===== config.mk =====
export PLATFORM = asap7
export DESIGN_NAME = popcount_enum
export DESIGN_NICKNAME = d
export VERILOG_FILES = /design/src/rtl/popcount_pkg.sv /design/src/rtl/gosper_next.sv /design/src/rtl/popcount_enum.sv
export SDC_FILE = /design/constraint.sdc
export NUM_CORES = 1
export LEC_CHECK = 0
export ABC_CLOCK_PERIOD_IN_PS = 800
export BUFFER_PORTS_ARGS = -buffer_cell BUFx2_ASAP7_75t_R
export CELL_PAD_IN_SITES_DETAIL_PLACEMENT = 2
export CELL_PAD_IN_SITES_GLOBAL_PLACEMENT = 2
export CORE_MARGIN = 0.5
export CORE_UTILIZATION = 40
export CORNER = TC
export DETAILED_ROUTE_END_ITERATION = 10
export PLACE_DENSITY = 0.85
export SYNTH_ARGS = -nofsm -noshare
export SYNTH_HDL_FRONTEND = slang
export SYNTH_SLANG_ARGS = --single-unit

===== constraint.sdc =====
# times in ps, capacitances in fF
create_clock -name clk -period 800 [get_ports clk]
set_input_delay 240 -clock clk [delete_from_list [all_inputs] [get_ports clk]]
set_output_delay 240 -clock clk [all_outputs]
set_load 2 [all_outputs]

===== src/rtl/popcount_pkg.sv =====
// Shared types and helpers for the popcount bit-manipulation group.
package popcount_pkg;

    localparam int unsigned MAX_W  = 16;
    localparam int unsigned CNT_W  = 5;

    typedef enum logic [1:0] {
        IDLE   = 2'd0,
        EMIT   = 2'd1,
        FINISH = 2'd2
    } popcount_enum_state_t;

    // Number of set bits in a word of up to MAX_W bits.
    function automatic logic [CNT_W-1:0] popcount_f(input logic [MAX_W-1:0] w);
        logic [CNT_W-1:0] cnt;
        cnt = '0;
        for (int i = 0; i < int'(MAX_W); i++) begin
            cnt = cnt + CNT_W'(w[i]);
        end
        return cnt;
    endfunction

    // Count of trailing zeros; an all-zero word yields MAX_W.
    function automatic logic [CNT_W-1:0] ctz_f(input logic [MAX_W-1:0] w);
        logic [CNT_W-1:0] tz;
        tz = CNT_W'(MAX_W);
        for (int i = int'(MAX_W) - 1; i >= 0; i--) begin
            if (w[i]) begin
                tz = CNT_W'(i);
            end
        end
        return tz;
    endfunction

endpackage


===== src/rtl/gosper_next.sv =====
// Gosper's step: next larger word with the same popcount (no divider).
module gosper_next
    import popcount_pkg::*;
#(
    parameter int unsigned W = 8
) (
    input  logic [W-1:0] w_in,
    output logic [W-1:0] w_out
);

    logic [W-1:0]       low_bit;
    logic [W-1:0]       ripple;
    logic [W-1:0]       moved;
    logic [CNT_W-1:0]   tz;

    // Carry the lowest run up one place, then refill the low ones right-aligned.
    always_comb begin
        low_bit = w_in & (~w_in + W'(1));
        ripple  = w_in + low_bit;
        tz      = ctz_f(MAX_W'(w_in));
        moved   = (ripple ^ w_in) >> 2;
        w_out   = (moved >> tz) | ripple;
    end

endmodule


===== src/rtl/popcount_enum.sv =====
// Streaming enumerator of all W-bit words with popcount k, ascending.
// Optional self-checker enabled by macro POPCOUNT_ENUM_SELFCHECK_EN.
module popcount_enum
    import popcount_pkg::*;
#(
    parameter int unsigned W  = 8,
    parameter int unsigned CW = $clog2(W + 1)
) (
    input  logic          clk,
    input  logic          rst,
    input  logic          start,
    input  logic [CW-1:0] k,
    output logic          out_valid,
    input  logic          out_ready,
    output logic [W-1:0]  word,
    output logic          last,
    output logic [W-1:0]  index,
    output logic          busy,
    output logic          done,
    output logic          err
);

    localparam int unsigned WP1 = W + 1;

    popcount_enum_state_t state_q, state_d;
    logic [W-1:0]         word_q, word_d;
    logic [W-1:0]         index_q, index_d;
    logic [W-1:0]         last_word_q, last_word_d;
    logic [W-1:0]         next_word_c;
    logic [W-1:0]         first_word_c;
    logic                 last_c;
    logic                 k_in_range_c;

    gosper_next #(.W(W)) u_gosper (
        .w_in  (word_q),
        .w_out (next_word_c)
    );

    // First word (k low ones) and range check for the incoming k.
    always_comb begin
        first_word_c = W'((WP1'(1) << k) - WP1'(1));
        k_in_range_c = (32'(k) <= W);
    end

    // Final word of the run is the k ones packed at the top.
    assign last_c    = (state_q == EMIT) && (word_q == last_word_q);

    assign out_valid = (state_q == EMIT);
    assign busy      = (state_q != IDLE);
    assign done      = (state_q == FINISH);
    assign word      = word_q;
    assign index     = index_q;
    assign last      = last_c;

    // Next-state and datapath update.
    always_comb begin
        state_d     = state_q;
        word_d      = word_q;
        index_d     = index_q;
        last_word_d = last_word_q;
        unique case (state_q)
            IDLE: begin
                if (start) begin
                    if (k_in_range_c) begin
                        word_d      = first_word_c;
                        index_d     = '0;
                        last_word_d = W'(first_word_c << (W - 32'(k)));
                        state_d     = EMIT;
                    end else begin
                        state_d     = FINISH;
                    end
                end
            end
            EMIT: begin
                if (out_ready) begin
                    if (last_c) begin
                        state_d = FINISH;
                    end else begin
                        word_d  = next_word_c;
                        index_d = index_q + W'(1);
                    end
                end
            end
            FINISH: begin
                state_d = IDLE;
            end
            default: begin
                state_d = IDLE;
            end
        endcase
    end

    // State and datapath registers.
    always_ff @(posedge clk) begin
        if (rst) begin
            state_q     <= IDLE;
            word_q      <= '0;
            index_q     <= '0;
            last_word_q <= '0;
        end else begin
            state_q     <= state_d;
            word_q      <= word_d;
            index_q     <= index_d;
            last_word_q <= last_word_d;
        end
    end

`ifdef POPCOUNT_ENUM_SELFCHECK_EN
    logic [CW-1:0] k_q, k_d;
    logic [W-1:0]  prev_q, prev_d;
    logic          have_prev_q, have_prev_d;
    logic          err_q, err_d;

    // Check each accepted word for popcount and strict ascending order.
    always_comb begin
        k_d         = k_q;
        prev_d      = prev_q;
        have_prev_d = have_prev_q;
        err_d       = err_q;
        if ((state_q == IDLE) && start) begin
            k_d         = k;
            have_prev_d = 1'b0;
        end
        if (out_valid && out_ready) begin
            if (popcount_f(MAX_W'(word_q)) != CNT_W'(k_q)) begin
                err_d = 1'b1;
            end
            if (have_prev_q && (word_q <= prev_q)) begin
                err_d = 1'b1;
            end
            prev_d      = word_q;
            have_prev_d = 1'b1;
        end
    end

    // Checker registers; err is sticky until reset.
    always_ff @(posedge clk) begin
        if (rst) begin
            k_q         <= '0;
            prev_q      <= '0;
            have_prev_q <= 1'b0;
            err_q       <= 1'b0;
        end else begin
            k_q         <= k_d;
            prev_q      <= prev_d;
            have_prev_q <= have_prev_d;
            err_q       <= err_d;
        end
    end

    assign err = err_q;
`else
    assign err = 1'b0;
`endif

endmodule


==> results.tsv, run 1 <==
metric	value	unit
grt_max_degree	18	
wl	725	um
slowest_delay	98	ps
start_kind	register	
hold_class	reg2reg	
status	complete, no violations	
arrival	323	ps
die-area	95.9	um^2
synthAdderAreaFrac	0	
fillCellCount	539	
cts_tree	built	
multi_input_area	20.2	um^2
cpMaxStageDelayCell	DFFHQNx1	
fin_crit	563	ps
clkTransAtPathRegs	50	ps
synth_seq_cells	26	
ios	29	
path_buf_inv	2	
synth_compound_area_frac	0.300	
p_leak	28.1	nW
clockBufferDepth	2	
max_slew_margin	0.661	
ctsResizeCount	0	
port_buffers	27	
antenna_left	0	
seqPwrFrac	0.352	
grt_pass1_wl	1170	um
synth-xor-area-share	0.0518	
cts.sinks	26	
hold_buffers	0	
htree_levels	1	
syn_nets	272	
grt.total_usage	0.0943	
clock_skew	7.14	ps
overflow	0	
routed-wl-m3	362	um
die_w	9.79	um
setup_tns	0	ps
row_count	32	
place_hpwl	566	um
cap_violations	0	
cts_setup_buffers	0	
path_class	reg2out	
internal_power	0.0880	mW
wl_per_cell	2.11	um
fmax	1780	MHz
synthSimpleGateAreaFrac	0.300	
required	560	ps
cts_root_buf	BUFx2	
vdd_ir_drop_max	0.997	mV
setup_viol	0	
core_region_area	75.6	um^2
pwr-share-comb	0.532	
grt_pass1_vias	2348	
syn_inst	264	
routed-wl-m4	39	um
slew_violations	0	
timing.final.crit_share	0.703	
clkPwrFrac	0.115	
pre_cts_slack	301	ps
area_growth	7.54	%
power.share.switching	0.407	
worst_slew_pin_slew	109	ps
syn-cell-area	30.9	um^2
synth_area_per_cell	0.117	um^2
m2_length	306	um
cp_cell_sequence	XOR2x2 -> OR4x1 -> OR3x2 -> INVx1 -> BUFx2	
numCtsBuffers	3	
avgViaCountPerCell	7.13	
synth_comb_area_leader	simple AND/OR/NAND/NOR gates	
path_max_fanout	13	
setup.worst_path.end_class	output pin	
insertion_delay	54	ps
initial_core_util	0.409	
drc	0	
die_y	9.79	um
seq_area_frac_synth	0.245	
cp_top_family	flip-flops	
drt-pass1-iter-count	4	
ys_types	41	
power_switching	0.0604	mW
antennaDiodeCount	0	
nets	288	
fin_ws	237	ps
place_congestion	0.575	
drive_gt1_frac	0.394	
drtIter0Drc	35	
vias	2444	
hold_viol	0	
rsz0062_at_grt	false	
seq_area	7.58	um^2
power_density	4460	nW/um^2
yosysWarnings	1	
[final timing paths]
kind | end | start | slack, ps | cells past startpoint
max | last | word[2]$_SDFFE_PP0P_ | 237 | 5
min | last_word_q[5]$_SDFFE_PP0P_ | last_word_q[5]$_SDFFE_PP0P_ | 62 | 1
max reg2reg | word[2]$_SDFFE_PP0P_ | state_q[0]$_SDFFE_PP0P_ | 436 | 6
min reg2reg | last_word_q[5]$_SDFFE_PP0P_ | last_word_q[5]$_SDFFE_PP0P_ | 62 | 1
[per-layer routing]
layer	part of all wire	up-vias	track usage
M7	0	-	0
M6	0	0	0
M3	0.50	107	0.185
M5	0.023	0	0.0236
M4	0.054	20	0.0126
M2	0.42	1359	0.235
M1	-	958	-
[per-stage QoR]
| stage | instances | utilization | hold slack (ps) | cell area, um^2 | power, mW |
|---|---|---|---|---|---|
| after floorplan | 264 | - | 58.7 | 30.9 | 0.126 |
| after global placement | 339 | 0.436 | 61.2 | 33.0 | 0.132 |
| after detailed placement | 339 | 0.436 | 62.3 | 33.0 | 0.133 |
| after CTS | 343 | 0.440 | 62.0 | 33.3 | 0.149 |
| after global routing | 343 | 0.440 | 64.9 | 33.3 | 0.154 |
| final | 343 | 0.440 | 62.3 | 33.3 | 0.148 |
[cells by family (layout without fill, tap and decap cells)]
family,Yosys count,after routing
simple gates,100,100
compound gates,83,83
buf+inv,44,59
flops,26,26
xor+xnor,10,10
other cells,1,1
[worst register-to-register path: cells and delay by family, from the launching register on]
kind	cells	stage delay, ps
simple gates	3	106
buf+inv	2	91
flops	1	89
compound gates	1	62
[synth_stat cells, drive strengths merged]
| library cell | instances | area share |
|---|---|---|
| OA21 | 8 | 0.026 |
| AOI22 | 2 | 0.0094 |
| AND4 | 2 | 0.0071 |
| NAND2 | 24 | 0.070 |
| OR2 | 10 | 0.030 |
| OA31 | 2 | 0.014 |
| XOR2 | 8 | 0.041 |
| AO21 | 25 | 0.071 |
| OR4 | 8 | 0.026 |
| DFFHQN | 26 | 0.25 |
| AO221 | 1 | 0.0047 |
| BUF | 16 | 0.058 |
| TIELO | 1 | 0.0014 |
| OR3 | 22 | 0.063 |
| NAND3 | 2 | 0.010 |
| XNOR2 | 2 | 0.010 |
| AND5 | 1 | 0.0038 |
| INV | 28 | 0.043 |
| AOI21 | 9 | 0.034 |
| AND2 | 16 | 0.047 |
| OA211 | 19 | 0.072 |
| AO22 | 1 | 0.0042 |
| NOR2 | 6 | 0.017 |
| OAI21 | 7 | 0.026 |
| AND3 | 9 | 0.026 |
| OA222 | 1 | 0.0057 |
| AOI211 | 1 | 0.0057 |
| AO32 | 7 | 0.027 |
[power groups by stage]
stage / combinational (mW) / clock, mW / sequential, mW
4_1_cts: 0.0790 / 0.0175 / 0.0523
2_1_floorplan: 0.0783 / 0 / 0.0478
6_report: 0.0791 / 0.0171 / 0.0523
3_3_place_gp: 0.0783 / 0 / 0.0539
5_1_grt: 0.0825 / 0.0183 / 0.0529
3_5_place_dp: 0.0788 / 0 / 0.0542
[layout by cell type (no fill, tap or decap), types with 5 or more instances in the layout]
cell      instances
XOR2x2            8
NOR2x1            6
OA211x2          19
OAI21x1           7
DFFHQNx1         26
AO32x1            5
BUFx2            30
AND3x1            8
OR3x1            21
OA21x2            8
INVx2             6
AOI21x1           9
AO21x1           25
AND2x2           15
OR2x2             8
INVx1            21
OR4x1             8
NAND2x1          23
[sequential cells by signal, summed over array words and instances (netlist names)]
signal	count
state_q	2
index	8
last_word_q	8
word	8
[area by class of cell]
cell class	count	share of cell area
flip-flops and latches	26	0.228
multi-input cells	193	0.606
repair buffers	27	0.0592
clock inverters	1	0.00219
clock buffers	3	0.00657
inverters	28	0.0403
well taps	64	0.0561
tie cells	1	0.00131
Power figures use the tool's default switching activity.
==> run 2, diff against run 1 <==
Settings changed: ABC_AREA set to 1, ABC_CLOCK_PERIOD_IN_PS 800 to 570, CORE_UTILIZATION 40 to 37, PLACE_DENSITY 0.85 to 0.8.
Clock period 800 ps to 570 ps, I/O delays scaled along.
==> results.tsv, run 2 <==
metric	value	unit
p_leak	28.8	nW
synth_seq_cells	26	
vias	2412	
die_w	10.3	um
drtIter0Drc	82	
syn-cell-area	32.3	um^2
timing.rr.start	state_q[1]$_SDFFE_PP0P_	
p_total	0.205	mW
synth_ff_type	DFFHQNx1	
ys_types	34	
area_growth	9.12	%
start_kind	register	
fin_crit	502	ps
clock_skew	5.46	ps
synth_comb_area_leader	compound AO/OA/AOI/OAI gates	
hold_depth	1	
hold_buffers	0	
seq_area_frac_synth	0.235	
status	complete, no violations	
routed-wl-m4	29	um
final_cell_mix	36 x INVx1, 31 x AO21x1, 30 x BUFx2, 28 x OAI21x1, 26 x DFFHQNx1	
cts.sinks	26	
antenna_left	0	
antennaDiodeCount	0	
path_class	reg2out	
place_congestion	0.533	
synthTopCellsByCount	36 x INVx1, 31 x AO21x1, 28 x OAI21x1	
core_region_area	85.3	um^2
grt_pass1_wl	1200	um
max_slew_margin	0.666	
finalNonFillerCells	374	
m2_length	311	um
grt_max_degree	22	
clockBufferDepth	2	
layout_commonest_cell	INVx1	
overflow	0	
drc	0	
power_density	5830	nW/um^2
nets	315	
r2r_slack	167	ps
numCtsBuffers	3	
place_inst	370	
synthAdderAreaFrac	0	
timing.final.crit_share	0.880	
setup_tns	0	ps
synthSimpleGateAreaFrac	0.265	
required	399	ps
slew_violations	0	
worst_slew_pin_slew	107	ps
cap_violations	0	
wl	721	um
die_y	10.3	um
setup_viol	0	
hold_path_end	last_word_q[2]$_SDFFE_PP0P_	
insertion_delay	51	ps
initial_core_util	0.379	
row_count	34	
port_buffers	27	
synth_area_leaders	DFFHQNx1 23%, OAI21x1 10%, AO21x1 8.4%	
rr_worst_depth	11	
fmax	1990	MHz
routed-wl-m3	366	um
hold_viol	0	
synth_top_area_frac	0.235	
avgViaCountPerCell	6.45	
htree_levels	1	
post-synth-top-count-cell	INVx1	
rsz0062_at_grt	false	
die-area	107	um^2
arrival	331	ps
worstHoldStart	last_word_q[2]$_SDFFE_PP0P_	
synth_area_per_cell	0.113	um^2
grt_pass1_vias	2409	
synth_top_area_cell	DFFHQNx1	
yosysWarnings	1	
cts_setup_buffers	0	
synth_compound_area_frac	0.353	
grt.total_usage	0.0863	
syn_inst	285	
async_reset_ff_frac	0	
cts_tree	built	
cts_root_buf	BUFx2	
ios	29	
hold_class	reg2reg	
place_hpwl	586	um
setup.worst_path.end_class	output pin	
drt-pass1-iter-count	3	
synth-xor-area-share	0.0248	
path_max_fanout	7	
syn_nets	293	
wl_per_cell	1.93	um
clkTransAtPathRegs	44	ps
ctsResizeCount	0	
vdd_ir_drop_max	1.25	mV
drive_gt1_frac	0.297	
r2r_end	index[0]$_SDFFE_PP0P_	
## run 2: cell types whose count changed in the layout (fill, tap and decap cells not counted), sizes merged, moves of 12 or more
cell | before | now
NOR2 | 6 | 18
OA211 | 19 | 3
OR3 | 22 | 2
OAI21 | 7 | 28
INV | 29 | 48
AOI21 | 9 | 22
## run 2: how the worst max path moves through the flow
stage                         startpoint                     to  slack [ps]  cells after the start
floorplan           word[4]$_SDFFE_PP0P_                   last         186                      6
global placement                   start  index[0]$_SDFFE_PP0P_         123                     12
detailed placement                 start  index[0]$_SDFFE_PP0P_         116                     12
CTS                 word[2]$_SDFFE_PP0P_                   last          64                      6
global route        word[2]$_SDFFE_PP0P_                   last          56                      6
finish              word[2]$_SDFFE_PP0P_                   last          68                      6
## run 2: final cells by class
class	instances	area, um^2
tap	68	1.98
clock buffer	4	0.335
multi-input combinational	198	20.7
inverter	48	2.41
timing repair buffer	29	2.14
tie	1	0.0437
sequential	26	7.58
fill	585	50.0
## run 2: worst max-delay path: stages, from the launching register on
cell and delay, ps:
DFFHQNx1 102, INVx3 29, NAND2x1 21, OA21x2 24
AND5x1 40, AND5x1 39, BUFx2 23
## run 2: cell families after synthesis
logic type                count (synthesis)
other                                     1
and+or+nand+nor                          88
buffers and inverters                    60
DFF                                      26
xor gates and xnor gates                  5
AOI/OAI and AO/OA                       105
## run 2: per-stage QoR
step / cell area, um^2 / worst slack [ps] / hold WS (ps) / util
finish: 35.2 / 68.2 / 56.4 / 0.413
global route: 35.2 / 56.4 / 59.1 / 0.413
CTS: 35.2 / 64.3 / 57.4 / 0.413
detailed placement: 34.9 / 116 / 59.0 / 0.409
global placement: 34.9 / 123 / 58.5 / 0.409
floorplan: 32.3 / 186 / 56.6 / -
## run 2: per-layer routing
metal  vias up  global-route usage  part of all wire
M1         984                   -                 -
M5           0              0.0183             0.018
M6           0                   0                 0
M4          16              0.0112             0.040
M2        1345               0.209              0.43
M3          67               0.177              0.51
M7           -                   0                 0
## run 2: report_power, final
group / leakage [nW] / internal [mW] / switching, mW
combinational: 22.7 / 0.0423 / 0.0682
clock: 0.341 / 0.00867 / 0.0165
sequential: 5.81 / 0.0606 / 0.00905
==> run 3, diff against run 2 <==
Settings changed: ABC_CLOCK_PERIOD_IN_PS 570 to 580, CORE_UTILIZATION 37 to 40, PLACE_DENSITY 0.8 to 0.86.
Clock period 570 ps to 580 ps, I/O delays scaled along.
==> results.tsv, run 3 (synthesized netlist as in run 2, its figures left out) <==
metric	value	unit
status	complete, no violations	
core_region_area	79.4	um^2
clock_skew	4.99	ps
max_slew_margin	0.634	
die_y	9.99	um
seqPwrFrac	0.345	
initial_core_util	0.407	
required	406	ps
rsz0062_at_grt	false	
grt_pass1_wl	1160	um
clkPwrFrac	0.121	
fin_ws	76.9	ps
cts_setup_buffers	0	
worst_slew_pin_slew	117	ps
overflow	0	
top_layer	M5	
drc	0	
power_density	5730	nW/um^2
routed-wl-m4	33	um
place_hpwl	581	um
hold_buffers	0	
m2_length	293	um
vias	2443	
path_class	reg2out	
routed-wl-m3	373	um
row_count	33	
drive_gt1_frac	0.295	
antennaDiodeCount	0	
die-area	99.7	um^2
setup.worst_path.end_class	output pin	
worst_hold_slack	58.7	ps
hold_class	reg2reg	
start_kind	register	
numCtsBuffers	3	
slew_violations	0	
vdd_ir_drop_max	1.16	mV
drt-pass1-iter-count	3	
area_growth	8.67	%
setup_tns	0	ps
grt.total_usage	0.0915	
ios	29	
p_leak	28.7	nW
place_congestion	0.544	
ctsResizeCount	0	
wl_per_cell	1.92	um
clockBufferDepth	2	
grt_pass1_vias	2421	
path_max_fanout	7	
port_buffers	27	
arrival	329	ps
avgViaCountPerCell	6.58	
antenna_left	0	
hold_viol	0	
cap_violations	0	
setup_viol	0	
p_total	0.201	mW
final_cell_mix	36 x INVx1, 31 x AO21x1, 30 x BUFx2, 28 x OAI21x1, 26 x DFFHQNx1	
cts.sinks	26	
die_w	9.99	um
htree_levels	1	
clkTransAtPathRegs	43	ps
power.share.switching	0.457	
cts_root_buf	BUFx2	
fmax	1990	MHz
insertion_delay	51	ps
fin_crit	503	ps
timing.final.crit_share	0.867	
pre_cts_slack	126	ps
layout_commonest_cell	INVx1	
drtIter0Drc	60	
cts_tree	built	
nets	314	
pwr-share-comb	0.534	
wl	714	um
internal_power	0.109	mW
power_switching	0.0919	mW
grt_max_degree	22	
-- run 3: worst max-delay path, stage by stage (launching register included) --
cell      delay [ps]
DFFHQNx1         101
INVx3             29
NAND2x1           20
OA21x2            24
AND5x1            40
AND5x1            39
BUFx2             23
-- run 3: cell type report --
type,count,area [um^2]
inverters,48,2.41
tie cells,1,0.0437
multi-input cells,198,20.7
clock buffers,4,0.335
flip-flops and latches,26,7.58
well taps,66,1.92
fillers,551,44.3
repair buffers,28,2.06
-- run 3: worst paths after layout --
check,startpoint,endpoint,slack (ps),cells past startpoint
min reg2reg,last_word_q[2]$_SDFFE_PP0P_,last_word_q[2]$_SDFFE_PP0P_,59,1
max reg2reg,state_q[1]$_SDFFE_PP0P_,word[1]$_SDFFE_PP0P_,182,11
min,last_word_q[2]$_SDFFE_PP0P_,last_word_q[2]$_SDFFE_PP0P_,59,1
max,word[2]$_SDFFE_PP0P_,last,77,6
-- run 3: power groups by stage --
stage               sequential (mW)  clock, mW  combinational (mW)
finish                       0.0695     0.0243               0.107
global route                 0.0701     0.0258               0.113
global placement             0.0720          0               0.106
floorplan                    0.0660          0               0.104
CTS                          0.0697     0.0248               0.108
detailed placement           0.0722          0               0.108
-- run 3: stage by stage --
stage / instances / area, um^2 / util
floorplan: 285 / 32.3 / -
global placement: 367 / 34.8 / 0.438
detailed placement: 367 / 34.8 / 0.438
CTS: 371 / 35.1 / 0.442
global route: 371 / 35.1 / 0.442
finish: 371 / 35.1 / 0.442
-- run 3: routing by layer --
metal	track usage	vias up
M1	-	982
M3	0.200	76
M7	0	-
M4	0.0165	22
M2	0.203	1363
M5	0.0188	0
M6	0	0
